[src/rtl/fifo_pkg.sv]
// Shared helpers for the BRAM-backed synchronous FIFO.
package fifo_pkg;

  // Address width used when the FIFO is instantiated without overrides.
  localparam int DEF_ADDR = 6;

  // Occupancy type for the default geometry: one bit wider than the address
  // so that a completely full FIFO (DEPTH words) is representable.
  typedef logic [DEF_ADDR:0] count_t;

  // Ceiling log2, usable in constant expressions.
  function automatic int clog2(input int value);
    int result;
    result = 0;
    while ((1 << result) < value) begin
      result = result + 1;
    end
    return result;
  endfunction

  // Number of words addressed by an ADDR-bit pointer.
  function automatic int fifo_depth(input int addr_w);
    return 1 << addr_w;
  endfunction

endpackage

[src/rtl/bram_sdp_sync.sv]
// Simple-dual-port RAM, one clock, registered read port. The contents are
// never reset, so synthesis maps this onto a block RAM primitive.
module bram_sdp_sync #(
  parameter int DATA = 8,
  parameter int ADDR = 6
) (
  input  logic            clk,
  input  logic            we,
  input  logic [ADDR-1:0] waddr,
  input  logic [DATA-1:0] wdata,
  input  logic            re,
  input  logic [ADDR-1:0] raddr,
  output logic [DATA-1:0] rdata
);

  logic [DATA-1:0] mem [2**ADDR];
  logic [DATA-1:0] rdata_q;

  // Write port and registered read port; rdata holds while re is low.
  always_ff @(posedge clk) begin
    if (we) begin
      mem[waddr] <= wdata;
    end
    if (re) begin
      rdata_q <= mem[raddr];
    end
  end

  assign rdata = rdata_q;

endmodule

[src/rtl/fifo_sync_bram.sv]
// Single-clock FIFO around bram_sdp_sync: pointers, occupancy count,
// full/empty and programmable almost flags, overflow/underflow pulses.
module fifo_sync_bram
  import fifo_pkg::*;
#(
  parameter int DATA      = 8,
  parameter int ADDR      = 6,
  parameter int AFULL_TH  = (2**ADDR) - 2,
  parameter int AEMPTY_TH = 2
) (
  input  logic            clk,
  input  logic            rst,
  input  logic            wr_en,
  input  logic [DATA-1:0] wr_data,
  output logic            full,
  output logic            almost_full,
  input  logic            rd_en,
  output logic [DATA-1:0] rd_data,
  output logic            rd_valid,
  output logic            empty,
  output logic            almost_empty,
  output logic [ADDR:0]   count,
  output logic            overflow,
  output logic            underflow
);

  localparam int DEPTH = fifo_depth(ADDR);

  typedef logic [ADDR:0]   cnt_t;
  typedef logic [ADDR-1:0] ptr_t;

  localparam cnt_t DEPTH_C     = cnt_t'(DEPTH);
  localparam cnt_t AFULL_C     = cnt_t'(AFULL_TH);
  localparam cnt_t AEMPTY_C    = cnt_t'(AEMPTY_TH);

  // Reject geometries and thresholds the flag decode cannot honour.
  if (DATA < 1 || ADDR < 2 || clog2(DEPTH) != ADDR) begin : g_bad_geometry
    $error("fifo_sync_bram: DATA must be >= 1 and ADDR >= 2");
  end
  if (AFULL_TH < 1 || AFULL_TH > DEPTH) begin : g_bad_afull
    $error("fifo_sync_bram: AFULL_TH must lie in 1..DEPTH");
  end
  if (AEMPTY_TH < 0 || AEMPTY_TH > DEPTH - 1) begin : g_bad_aempty
    $error("fifo_sync_bram: AEMPTY_TH must lie in 0..DEPTH-1");
  end

  ptr_t wr_ptr_q, wr_ptr_d;
  ptr_t rd_ptr_q, rd_ptr_d;
  cnt_t count_q, count_d;
  logic rd_valid_q, rd_valid_d;
  logic overflow_q, overflow_d;
  logic underflow_q, underflow_d;
  logic wr_acc, rd_acc;

  // Flags are pure decodes of the registered count.
  assign full         = (count_q == DEPTH_C);
  assign empty        = (count_q == '0);
  assign almost_full  = (count_q >= AFULL_C);
  assign almost_empty = (count_q <= AEMPTY_C);

  // Accept decisions, pointer/count next state and error pulses. A full FIFO
  // refuses writes even when a read frees a slot in the same cycle, and an
  // empty FIFO refuses reads, so the RAM never sees same-address read/write.
  always_comb begin
    wr_acc      = wr_en & ~full;
    rd_acc      = rd_en & ~empty;
    wr_ptr_d    = wr_ptr_q;
    rd_ptr_d    = rd_ptr_q;
    count_d     = count_q;
    rd_valid_d  = rd_acc;
    overflow_d  = wr_en & full;
    underflow_d = rd_en & empty;
    if (wr_acc) begin
      wr_ptr_d = wr_ptr_q + ptr_t'(1);
    end
    if (rd_acc) begin
      rd_ptr_d = rd_ptr_q + ptr_t'(1);
    end
    if (wr_acc && !rd_acc) begin
      count_d = count_q + cnt_t'(1);
    end else if (rd_acc && !wr_acc) begin
      count_d = count_q - cnt_t'(1);
    end
  end

  // Control state; reset also kills any read whose data is still in the RAM
  // output register.
  always_ff @(posedge clk or posedge rst) begin
    if (rst) begin
      wr_ptr_q    <= '0;
      rd_ptr_q    <= '0;
      count_q     <= '0;
      rd_valid_q  <= 1'b0;
      overflow_q  <= 1'b0;
      underflow_q <= 1'b0;
    end else begin
      wr_ptr_q    <= wr_ptr_d;
      rd_ptr_q    <= rd_ptr_d;
      count_q     <= count_d;
      rd_valid_q  <= rd_valid_d;
      overflow_q  <= overflow_d;
      underflow_q <= underflow_d;
    end
  end

  bram_sdp_sync #(
    .DATA (DATA),
    .ADDR (ADDR)
  ) u_ram (
    .clk   (clk),
    .we    (wr_acc),
    .waddr (wr_ptr_q),
    .wdata (wr_data),
    .re    (rd_acc),
    .raddr (rd_ptr_q),
    .rdata (rd_data)
  );

  assign count     = count_q;
  assign rd_valid  = rd_valid_q;
  assign overflow  = overflow_q;
  assign underflow = underflow_q;

endmodule

[config.mk]
export PLATFORM = asap7
export DESIGN_NAME = fifo_sync_bram
export DESIGN_NICKNAME = d
export VERILOG_FILES = /design/src/rtl/fifo_pkg.sv /design/src/rtl/bram_sdp_sync.sv /design/src/rtl/fifo_sync_bram.sv
export SDC_FILE = /design/constraint.sdc
export NUM_CORES = 1
export LEC_CHECK = 0
export BUFFER_PORTS_ARGS = -buffer_cell BUFx2_ASAP7_75t_R
export CAP_MARGIN = 10
export CORE_ASPECT_RATIO = 0.8
export CORE_MARGIN = 3
export CORE_UTILIZATION = 29
export CORNER = BC
export CTS_CLUSTER_DIAMETER = 15
export DETAILED_ROUTE_END_ITERATION = 16
export PLACE_DENSITY_LB_ADDON = 0.1
export SLEW_MARGIN = 20
export SYNTH_ARGS = -nofsm -noshare
export SYNTH_HDL_FRONTEND = slang
export SYNTH_SLANG_ARGS = --single-unit
export TNS_END_PERCENT = 5
[constraint.sdc]
# times in ps, capacitances in fF
create_clock -name clk -period 339 [get_ports clk]
set_input_delay 33.9 -clock clk [delete_from_list [all_inputs] [get_ports clk]]
set_output_delay 33.9 -clock clk [all_outputs]
set_load 1 [all_outputs]
After elaboration in Yosys (flattened, before gate mapping)
Memory sizes are Yosys's and may differ from the RTL's. A register that Yosys moved wholly into a read port is not among the register bits.
Cells that the tools add are included.

operators by class
  reductions and logical operators = 6
  add/subtract/negate cells = 4
  multiplexer cells = 4
  equality and inequality tests = 1
  bitwise gates (word level) = 6
  magnitude comparators = 2

operators by type and width
  cell                                                               count
  two-way mux 7 bit                                                  2
  adder 6 x 1 -> 6 bit, second input constant                        2
  adder 7 x 1 -> 7 bit, second input constant                        1
  equality test 7 bit, second input constant                         1
  greater-or-equal comparator 7 x 6 -> 1 bit, second input constant  1
  less-or-equal comparator 7 x 2 -> 1 bit, second input constant     1
  zero test 7 bit                                                    1
  subtractor 7 x 1 -> 7 bit, second input constant                   1
  AND 1 bit                                                          4
  logical AND 1 bit                                                  2
  zero test 1 bit                                                    2
  two-way mux 1 bit                                                  2
  inverter 1 bit                                                     2
  nonzero test 2 bit                                                 1

storage, ports and cells
  bits in registers = 22
  input port bits = 12
  memory bits (writable) = 512
  output and inout port bits = 22
  memories = 1

memories
  memory     depth  bits a word  read ports  clocked after memory_dff  write ports  line                 RTL
  u_ram.mem  64     8            1           1                         1            bram_sdp_sync.sv:16  logic [DATA-1:0] mem [2**ADDR];

Logic depth before layout (Yosys ltp)
Gate-level depths: netlist of run 1.

  depth in word-level cells = 7
  gate-level depth with buffers = 11
  mapped depth without buffers = 10

Hierarchy
From an unflattened synthesis of run 1, not the netlist that was laid out.

second synthesis, totals
  cells, all modules = 2,912
  area, all modules = 374.764 µm²

modules (own cells, without submodules)
  module          instances  seq. area each (µm²)  area each (µm²)  cells each
  bram_sdp_sync   1          151.632               356.598          2,789
  fifo_sync_bram  1          8.340                 18.167           123

Worst setup path after synthesis of run 1
No wires, ideal clock.

  path type = register to register
  start point = register count_q[3] (netlist: count[3])
  end point = register count_q[4] (netlist: count[4])
  required time = 324.3 ps
  clock period less this slack = 271.2 ps
  cell stages (with the launch flop) = 11
  arrival = 256.5 ps
  setup slack = 67.8 ps
  setup time = 14.7 ps
  path buffers = 0
  path through = DFFASRHQNx1 > AND5x1 > AO21x1 > INVx1 > OR2x2 > INVx2 > FAx1 > INVx1 > AND3x1 > AO32x1 > XNOR2x2

on the way
  cells in the longest elaborated chain, start to end = 6
  elaborated cells on any way between the ends = 15
  those cells by class = add/sub: 2; eq/ne: 1; mux: 2; bitwise: 4; reduce/logical: 6

ends and longest elaborated chain
  element                                                            line                  RTL
  start, declared                                                    fifo_sync_bram.sv:49  cnt_t count_q, count_d;
  start signal, assigned                                             fifo_sync_bram.sv:99  count_q <= count_d;
  branches (longest 6 deep; another with subtractor 7 x 1 -> 7 bit)  --

Parallel ways; which one is timed is not known. The select of a mux whose other input is x is not followed.
A chain may end at the register's enable or synchronous reset.

Final worst setup path of run 1
  start point = register count_q[2] (netlist: count[2])
  end point = memory u_ram.mem[57][6]

on the way
  cells in the longest elaborated chain, start to end = 5

ends and longest elaborated chain
  element                                  line                  RTL
  equality test 7 bit                      fifo_sync_bram.sv:56  assign full = (count_q == DEPTH_C);
  inverter 1 bit                           fifo_sync_bram.sv:65  wr_acc = wr_en & ~full;
  AND 1 bit                                fifo_sync_bram.sv:65
  two-way mux 1 bit                        bram_sdp_sync.sv:21   if (we) begin
  two-way mux 1 bit (not written as such)  bram_sdp_sync.sv:22   mem[waddr] <= wdata;
  end, declared                            bram_sdp_sync.sv:16

Every way passes these cells.

==> impl_metrics.json, run 1 <==
{
  "status": "complete, no violations",
  "cts_tree": "built",
  "hp-start": "wr_data[3]",
  "reg2regPathDepth": 6,
  "leakage_uw": 0.2347,
  "drc": 0,
  "r2r_setup_slack_ps": 38,
  "n_antenna_cell": 0,
  "worstSetupEndpointType": "flop",
  "core_um2": 1303,
  "track_usage_pct": 6.156,
  "drt_iter0_drc": 449,
  "cap_viol_max_count": 0,
  "cts.htree.levels": 1,
  "power.density_nw_per_um2": 35050,
  "arrival_ps": 369,
  "final.setup_skew_ps": 11.51,
  "post_drt_wl_per_cell_um": 2.996,
  "syn_to_final_growth_pct": 2.955,
  "path_clk_slew_ps": 15,
  "gp_congestion": 0.5551,
  "fillers": 5760,
  "ys_warn_count": 1,
  "grt_overflow": 0,
  "drv_slew": 0,
  "drive_gt1_share_pct": 33.71,
  "synth_area_leader_cell": "DFFHQNx1",
  "cts.sinks": 542,
  "r2r-end": "u_ram.mem[57][6]",
  "ioPinCount": 34,
  "ctsHoldBuffers": 22,
  "synth_area_per_cell_um2": 0.1275,
  "die_h_um": 38.48,
  "drtPass1Iterations": 4,
  "grt_max_degree": 67,
  "critical_path_class": "reg -> reg",
  "period_share_pct": 88.80,
  "path_max_fanout": 21,
  "cts_setup_buffers": 0,
  "cts_buffer_depth": 3,
  "reg2reg_from": "count[2]",
  "io_buffer_count": 33,
  "synth_top_area_share_pct": 39.65,
  "synth_seq_area_share_pct": 41.83,
  "grt_pass1_vias": 21490,
  "critPathLaunchType": "flop",
  "dp_hpwl_um": 6094,
  "hold_depth": 3,
  "ys_seq_elements": 542,
  "synth_area_leaders": "DFFHQNx1 (40%), OA21x2 (15%), NAND2x1 (14%)",
  "synthDistinctLibCells": 34,
  "relSlewSlack_pct": 43.33,
  "start_util_pct": 29.35,
  "timing.fmax_mhz": 3322,
  "drtAntennaViolNets": 0,
  "tightest_slew_ps": 181.3,
  "clk_latency_ps": 85,
  "worst_hold_path.endpoint": "u_ram.mem[61][3]",
  "final-setup-viol-count": 0,
  "std_cell_rows": 119,
  "report.final.hold_viol_count": 0,
  "ir_drop_v": 0.009727,
  "root_buffer": "BUFx8",
  "grt_pass1_wl_um": 13690,
  "tns_ps": 0,
  "cts-resized-gates": 0,
  "vias": 25020,
  "hold_class": "in -> reg",
  "postSynthCellCount": 3000,
  "layout_setup_ws_ps": 37.97,
  "fp.dieW_um": 46.60,
  "rsz0062_at_grt": "false",
  "pre_cts_ws_ps": 41.32,
  "layout.nets": 2891,
  "finalCriticalPeriod_ps": 301.0,
  "cts_buffers": 29,
  "avgViaCountPerCell": 7.827,
  "synth_area_um2": 382.4,
  "cp.required_ps": 407,
  "dieArea_um2": 1793,
  "routed_wl_um": 9575
}
[routing by layer]
metal	wire length, um	track usage (%)	vias to the layer above
M7	0	0	-
M4	480	1.020	91
M5	139	0.6582	0
M3	4310	11.73	878
M1	-	-	9555
M6	0	0	0
M2	4645	16.40	14490
[registers in the layout, summed over array words and instances, names as in the netlist]
| signal | cells |
|---|---|
| count | 7 |
| overflow | 1 |
| wr_ptr_q | 6 |
| rd_valid | 1 |
| u_ram.rdata | 8 |
| rd_ptr_q | 6 |
| underflow | 1 |
| u_ram.mem | 512 |
[cells in the final DEF, fill, tap and decap left out, types with 2 or more instances in the layout]
master / instances
OR2x2: 36
NOR2x1: 136
BUFx12: 5
OR3x1: 38
AO221x1: 64
AOI21x1: 4
AND3x1: 7
BUFx4f: 4
BUFx8: 3
BUFx16f: 26
OA211x2: 128
BUFx2: 60
NAND2x1: 628
OA21x2: 575
OR4x1: 23
DFFASRHQNx1: 22
AND2x2: 16
TIEHIx1: 22
OAI21x1: 3
XNOR2x2: 14
INVx1: 293
OA221x2: 32
DFFHQNx1: 520
BUFx3: 43
AO21x1: 156
BUFx6f: 16
BUFx24: 7
INVx3: 2
OR4x2: 2
[kinds of logic after synthesis]
kind of cell,synth area share [%]
adder cells (fa/ha/maj),0.05338
AND/OR/NAND/NOR,20.50
XOR/XNOR,0.6291
buffers and inverters,9.398
flip-flops,41.83
other,0.01144
AO/OA/AOI/OAI,27.57
[through the flow]
| stage | total power (uW) | hold slack, ps | instances | utilization (%) | area [um2] |
|---|---|---|---|---|---|
| 3_5_place_dp | 11930 | 36.80 | 3122 | 29.07 | 378.8 |
| 4_1_cts | 13870 | 0.3244 | 3195 | 30.21 | 393.6 |
| 5_1_grt | 14290 | 6.615 | 3196 | 30.22 | 393.7 |
| 3_3_place_gp | 11910 | 36.09 | 3122 | 29.07 | 378.8 |
| 6_report | 13800 | 8.942 | 3196 | 30.22 | 393.7 |
| 2_1_floorplan | 11060 | 32.69 | 3021 | - | 383.3 |
[critical path: stages (launching register included)]
cell and delay, ps:
DFFASRHQNx1 62, AND4x2 38, AO31x2 36, BUFx3 36, OR3x1 59, NOR2x1 19
AOI21x1 12
[synthesized netlist by cell type]
cell,instances
NAND2x1,628
OA21x2,575
DFFHQNx1,520
INVx1,293
BUFx2,218
AO21x1,156
NOR2x1,136
OA211x2,128
BUFx3,66
AO221x1,64
OR3x1,38
OR2x2,36
OA221x2,32
OR4x1,23
DFFASRHQNx1,22
AND2x2,16
XNOR2x2,14
AND3x1,7
BUFx6f,6
AOI21x1,4
OAI21x1,3
BUFx12f,2
OR4x2,2
AND4x1,1
AND4x2,1
AND5x1,1
AO31x2,1
AO32x1,1
FAx1,1
INVx2,1
NOR3x1,1
OA31x2,1
TIEHIx1,1
XOR2x2,1
[worst max-delay path by stage]
stage                      startpoint          endpoint  slack (ps)
final                        count[2]  u_ram.mem[57][6]          38
after global placement       count[2]          count[4]          42
after detailed placement     count[2]          count[4]          41
after global routing      rd_ptr_q[0]    u_ram.rdata[3]          26
after floorplan              count[3]          count[4]          68
after CTS                    count[2]          count[4]          39
[final cells by class]
cell class	count	area (um2)	area share (%)
tie	22	0.9623	0.2444
clock inverter	5	0.7290	0.1852
tap	298	8.690	2.207
sequential	542	160.0	40.63
multi-input combinational	1871	186.4	47.36
clock buffer	46	12.54	3.185
timing repair buffer	118	11.49	2.918
inverter	294	12.87	3.270
[power breakdown]
part	total, uW	leakage, uW	switching (uW)	internal (uW)
logic	6330	0.146	2880	3450
clock network	1960	0.0128	899	1060
registers	5500	0.0761	917	4590
total	13800	0.235	4700	9100
No activity file was read; power rests on OpenSTA's default activity.
==> run 2, diff against run 1 <==
- SYNTH_HIERARCHICAL: unset -> 1
- SYNTH_MINIMUM_KEEP_SIZE: unset -> 0
==> impl_metrics.json, run 2 <==
{
  "status": "complete, no violations",
  "ys.flop_type": "DFFHQNx1",
  "regArea_um2": 160.0,
  "routed_wl_um": 10020,
  "drt_iter0_drc": 546,
  "vias": 25130,
  "synth_area_um2": 374.8,
  "dieArea_um2": 1762,
  "netSwitchingPower_uw": 4661,
  "synth_top_area_share_pct": 40.46,
  "dp_hpwl_um": 6533,
  "cp.required_ps": 407,
  "power_frac_seq_pct": 39.2,
  "netlist_top_cells_count": "DFFHQNx1 (520), NAND2x1 (386), AO21x1 (385)",
  "path_max_fanout": 73,
  "cts_buffers": 30,
  "drive_gt1_share_pct": 26.87,
  "internal_power_uw": 8782,
  "synth_seq_area_share_pct": 42.69,
  "cts.htree.levels": 1,
  "tightest_slew_ps": 169.5,
  "grt_pass1_wl_um": 14320,
  "leakage_uw": 0.2400,
  "cap_viol_max_count": 0,
  "cts-resized-gates": 0,
  "gp_congestion": 0.5541,
  "final-setup-viol-count": 0,
  "r2r_setup_slack_ps": 19,
  "synthDistinctLibCells": 41,
  "grt_max_degree": 74,
  "yosysMostFrequentCell": "DFFHQNx1",
  "path_clk_slew_ps": 16,
  "n_antenna_cell": 0,
  "multiInputGateArea_um2": 182.9,
  "critical_path_class": "reg -> reg",
  "core_um2": 1278,
  "avgViaCountPerCell": 7.931,
  "track_usage_pct": 6.556,
  "synth_area_leaders": "DFFHQNx1 (40%), NAND2x1 (9.0%), AO21x1 (9.0%)",
  "root_buffer": "BUFx8",
  "synth_area_per_cell_um2": 0.1287,
  "final.setup_skew_ps": 10.00,
  "report.final.hold_viol_count": 0,
  "ys_warn_count": 33,
  "cts_buffer_depth": 3,
  "layout_setup_ws_ps": 18.99,
  "regMostFlops": "u_ram/mem",
  "hold_class": "in -> reg",
  "std_cell_rows": 118,
  "ys_seq_elements": 542,
  "layout.nets": 2862,
  "grt_pass1_vias": 21970,
  "start_util_pct": 29.32,
  "die_h_um": 38.15,
  "ioPinCount": 34,
  "cts.sinks": 542,
  "postSynthCellCount": 2912,
  "fp.dieW_um": 46.19,
  "swShare_pct": 34.67,
  "relSlewSlack_pct": 47.04,
  "fillers": 5684,
  "rsz0062_at_grt": "false",
  "worstSetupEndpointType": "flop",
  "final_common_cell": "DFFHQNx1",
  "cts_tree": "built",
  "drtPass1Iterations": 4,
  "m2_length_um": 4915,
  "drtAntennaViolNets": 0,
  "drv_slew": 0,
  "pre_cts_ws_ps": 24.37,
  "tns_ps": 0,
  "drc": 0,
  "syn_to_final_growth_pct": 4.206,
  "grt_overflow": 0,
  "wl_m4_um": 595,
  "dr_wl_m3_um": 4374,
  "arrival_ps": 388,
  "ir_drop_v": 0.007077,
  "top_layer": "M5",
  "timing.fmax_mhz": 3125,
  "combinationalPowerShare_pct": 45.3,
  "post_drt_wl_per_cell_um": 3.163,
  "period_share_pct": 94.40,
  "clk_latency_ps": 83,
  "largest_register_ffs": 512,
  "synth_area_leader_cell": "DFFHQNx1",
  "async_reset_ff_share_pct": 4.059,
  "io_buffer_count": 33,
  "layout_common_cells": "DFFHQNx1 (520), NAND2x1 (386), AO21x1 (385)",
  "power.density_nw_per_um2": 34420,
  "finalCriticalPeriod_ps": 320.0,
  "critPathLaunchType": "flop",
  "clockPowerShare_pct": 15.5
}
## run 2: cell count changes in the layout (fill, tap and decap cells not counted), moves of 45 or more
cell	previous run	this run
OA21x2	575	241
AND3x1	7	120
AO21x1	156	385
OA211x2	128	189
NOR2x1	136	257
NAND2x1	628	386
INVx1	293	248
## run 2: stage by stage
step | power [uW] | area [um2] | util (%) | hold WS (ps) | cells
after global placement | 11430 | 374.7 | 29.31 | 35.59 | 3098
after floorplan | 10660 | 375.7 | - | 32.69 | 2933
after detailed placement | 11430 | 374.7 | 29.31 | 36.04 | 3098
final | 13440 | 390.5 | 30.55 | 4.828 | 3169
after CTS | 13500 | 390.5 | 30.55 | 0.2333 | 3169
after global routing | 13900 | 390.5 | 30.55 | 3.364 | 3169
## run 2: logic make-up after synthesis
| group | Yosys count | synth area share [%] |
|---|---|---|
| simple gates | 911 | 21.47 |
| buf+inv | 502 | 8.501 |
| compound gates | 940 | 26.62 |
| flops | 542 | 42.69 |
| fa+ha+maj | 1 | 0.05447 |
| xor+xnor | 15 | 0.6575 |
| other cells | 1 | 0.01167 |
## run 2: path summary, 6_finish.rpt
| kind | cells after the start | from | endpoint |
|---|---|---|---|
| min reg2reg | 1 | u_ram/mem[22][6] | u_ram/mem[22][6] |
| min | 2 | wr_data[7] | u_ram/mem[25][7] |
| min in group asynchronous | 4 | rst | rd_valid |
| max in group asynchronous | 4 | rst | rd_ptr_q[2] |
| max | 8 | rd_ptr_q[0] | u_ram/rdata[7] |
| max reg2reg | 8 | rd_ptr_q[0] | u_ram/rdata[7] |
## run 2: final cells by class
cell class	count	share of cell area, %
Multi-Input combinational cell	1867	46.83
Inverter	253	2.871
Timing Repair Buffer	133	3.099
Clock buffer	44	3.405
Sequential cell	542	40.96
Tap cell	296	2.210
Clock inverter	12	0.3733
Tie cell	22	0.2464
## run 2: timing repair
action,CTS,global route
endpoints found under the hold margin,77,0
hold buffers,15,0
setup buffers,0,0
## run 2: worst max-delay path, stage by stage (launching register included)
cell and delay [ps]:
DFFASRHQNx1 55, INVx3 31, BUFx6f 31, NAND2x1 34, OA211x2 23, OA21x2 19, OA221x2 19, AO31x2 19
OA222x2 24
## run 2: power by group through the flow
stage               registers (uW)  logic, uW  clock network [uW]
CTS                           5280       6100                2120
floorplan                     5310       5350                   0
finish                        5270       6090                2090
global placement              5370       6060                   0
global route                  5330       6380                2190
detailed placement            5370       6070                   0
## run 2: metal layers
layer,global-route usage (%),vias up
M1,-,9580
M2,17.65,14420
M3,12.21,1053
M4,1.256,84
M5,0.6474,0
M6,0,0
M7,0,-
==> run 3, diff against run 2 <==
- CAP_MARGIN: 10 -> unset
- PLACE_DENSITY_LB_ADDON: 0.1 -> unset
==> impl_metrics.json, run 3 (synthesized netlist as in run 2, its figures left out) <==
{
  "drtPass1Iterations": 4,
  "final_cell_area_um2": 386.2,
  "grt_pass1_vias": 21040,
  "start_util_pct": 29.32,
  "cts_buffer_depth": 3,
  "path_clk_slew_ps": 17,
  "cap_viol_max_count": 0,
  "cp.required_ps": 405,
  "cts.htree.levels": 1,
  "ir_drop_v": 0.008945,
  "swShare_pct": 34.47,
  "io_buffer_count": 33,
  "reg2regPathDepth": 7,
  "drtAntennaViolNets": 0,
  "largest_register_ffs": 512,
  "r2r_setup_slack_ps": 25,
  "timing.fmax_mhz": 3181,
  "ctsHoldBuffers": 14,
  "internal_power_uw": 8495,
  "cts-resized-gates": 0,
  "dieArea_um2": 1762,
  "finalCriticalPeriod_ps": 314.3,
  "reg2reg_from": "rd_ptr_q[1]",
  "track_usage_pct": 5.618,
  "cts.sinks": 542,
  "rsz0062_at_grt": "false",
  "layout_common_cells": "DFFHQNx1 (520), NAND2x1 (386), AO21x1 (385)",
  "power_frac_seq_pct": 40.6,
  "status": "complete, no violations",
  "leakage_uw": 0.2362,
  "power.density_nw_per_um2": 33570,
  "post_drt_wl_per_cell_um": 2.735,
  "dp.cells": 3092,
  "cts_setup_buffers": 0,
  "critPathLaunchType": "flop",
  "grt_pass1_wl_um": 12650,
  "grt_overflow": 0,
  "cp-endpoint": "u_ram/rdata[7]",
  "routed_wl_um": 8622,
  "gp_congestion": 0.5571,
  "vias": 24730,
  "regMostFlops": "u_ram/mem",
  "cp-startpoint": "rd_ptr_q[1]",
  "fp.dieW_um": 46.19,
  "dpl_cell_area_um2": 374.4,
  "final_common_cell": "DFFHQNx1",
  "hold_class": "in -> reg",
  "cts_tree": "built",
  "tns_ps": 0,
  "drt_iter0_drc": 626,
  "critical_path_class": "reg -> reg",
  "combinationalPowerShare_pct": 46.2,
  "arrival_ps": 380,
  "die_h_um": 38.15,
  "netSwitchingPower_uw": 4468,
  "layout.nets": 2851,
  "cts_buffers": 26,
  "fillers": 5687,
  "root_buffer": "BUFx8",
  "ioPinCount": 34,
  "std_cell_rows": 118,
  "final-setup-viol-count": 0,
  "drive_gt1_share_pct": 26.44,
  "finalNonFillerCells": 3152,
  "syn_to_final_growth_pct": 3.058,
  "avgViaCountPerCell": 7.845,
  "drv_slew": 0,
  "drc": 0,
  "r2r-end": "u_ram/rdata[7]",
  "report.final.hold_viol_count": 0,
  "relSlewSlack_pct": 28.11,
  "grt_max_degree": 86,
  "worstSetupEndpointType": "flop",
  "dp_hpwl_um": 5576,
  "n_antenna_cell": 0,
  "clockPowerShare_pct": 13.2,
  "period_share_pct": 92.73,
  "final.setup_skew_ps": 10.15,
  "core_um2": 1278,
  "clk_latency_ps": 79,
  "path_max_fanout": 85,
  "tightest_slew_ps": 230.0
}
==> run 3: changes by cell type in the layout (fill, tap and decap cells not counted), sizes merged <==
| cell | change |
|---|---|
| CKINVDC | -2 |
| INV | -2 |
| BUF | -13 |
==> run 3: cell type report <==
| cell class | count | area [um2] | share of cell area (%) |
|---|---|---|---|
| Multi-Input combinational cell | 1867 | 182.9 | 47.35 |
| Sequential cell | 542 | 160.0 | 41.42 |
| Timing Repair Buffer | 126 | 11.74 | 3.039 |
| Inverter | 253 | 11.21 | 2.903 |
| Clock buffer | 38 | 10.09 | 2.612 |
| Tap cell | 296 | 8.631 | 2.235 |
| Tie cell | 22 | 0.9623 | 0.2492 |
| Clock inverter | 8 | 0.7290 | 0.1888 |
==> run 3: per-layer routing <==
metal  wire, um  GRT usage (%)  vias up
M4          813          1.523       97
M3         3781          10.39     1234
M7            0              0        -
M6            0              0        0
M1            -              -     9553
M5          132         0.6295        2
M2         3894          14.73    13840
==> run 3: worst max-delay path: stages (launching register included) <==
cell and delay (ps):
DFFASRHQNx1 49, INVx2 10, BUFx6f 27, OA211x2 73
AOI211x1 12, OR3x1 17, OA211x2 21, OA222x2 26
==> run 3: worst min-delay path by stage <==
stage          slack (ps)  depth (start not counted)              from                to
4_1_cts                 2                          2        wr_data[1]   u_ram/mem[3][1]
3_5_place_dp           36                          1  u_ram/mem[46][7]  u_ram/mem[46][7]
5_1_grt                 4                          2        wr_data[1]   u_ram/mem[3][1]
3_3_place_gp           36                          1  u_ram/mem[22][6]  u_ram/mem[22][6]
2_1_floorplan          33                          1             rd_en         underflow
6_report                8                          2        wr_data[1]  u_ram/mem[10][1]
==> run 3: power groups by stage <==
stage | Clock [uW] | Sequential (uW) | Combinational, uW
after floorplan | 0 | 5310 | 5350
after global placement | 0 | 5370 | 5920
after detailed placement | 0 | 5360 | 5940
after CTS | 1730 | 5270 | 5970
after global routing | 1790 | 5320 | 6240
final | 1710 | 5270 | 5980
==> run 3: metrics by stage <==
step	total power [uW]	setup slack [ps]	hold slack, ps	utilization (%)
floorplan	10660	35.28	32.69	-
global placement	11290	47.06	35.69	29.29
detailed placement	11300	46.41	35.85	29.29
CTS	12970	41.37	1.842	30.21
global route	13360	21.47	3.605	30.21
finish	12960	24.65	7.519	30.21
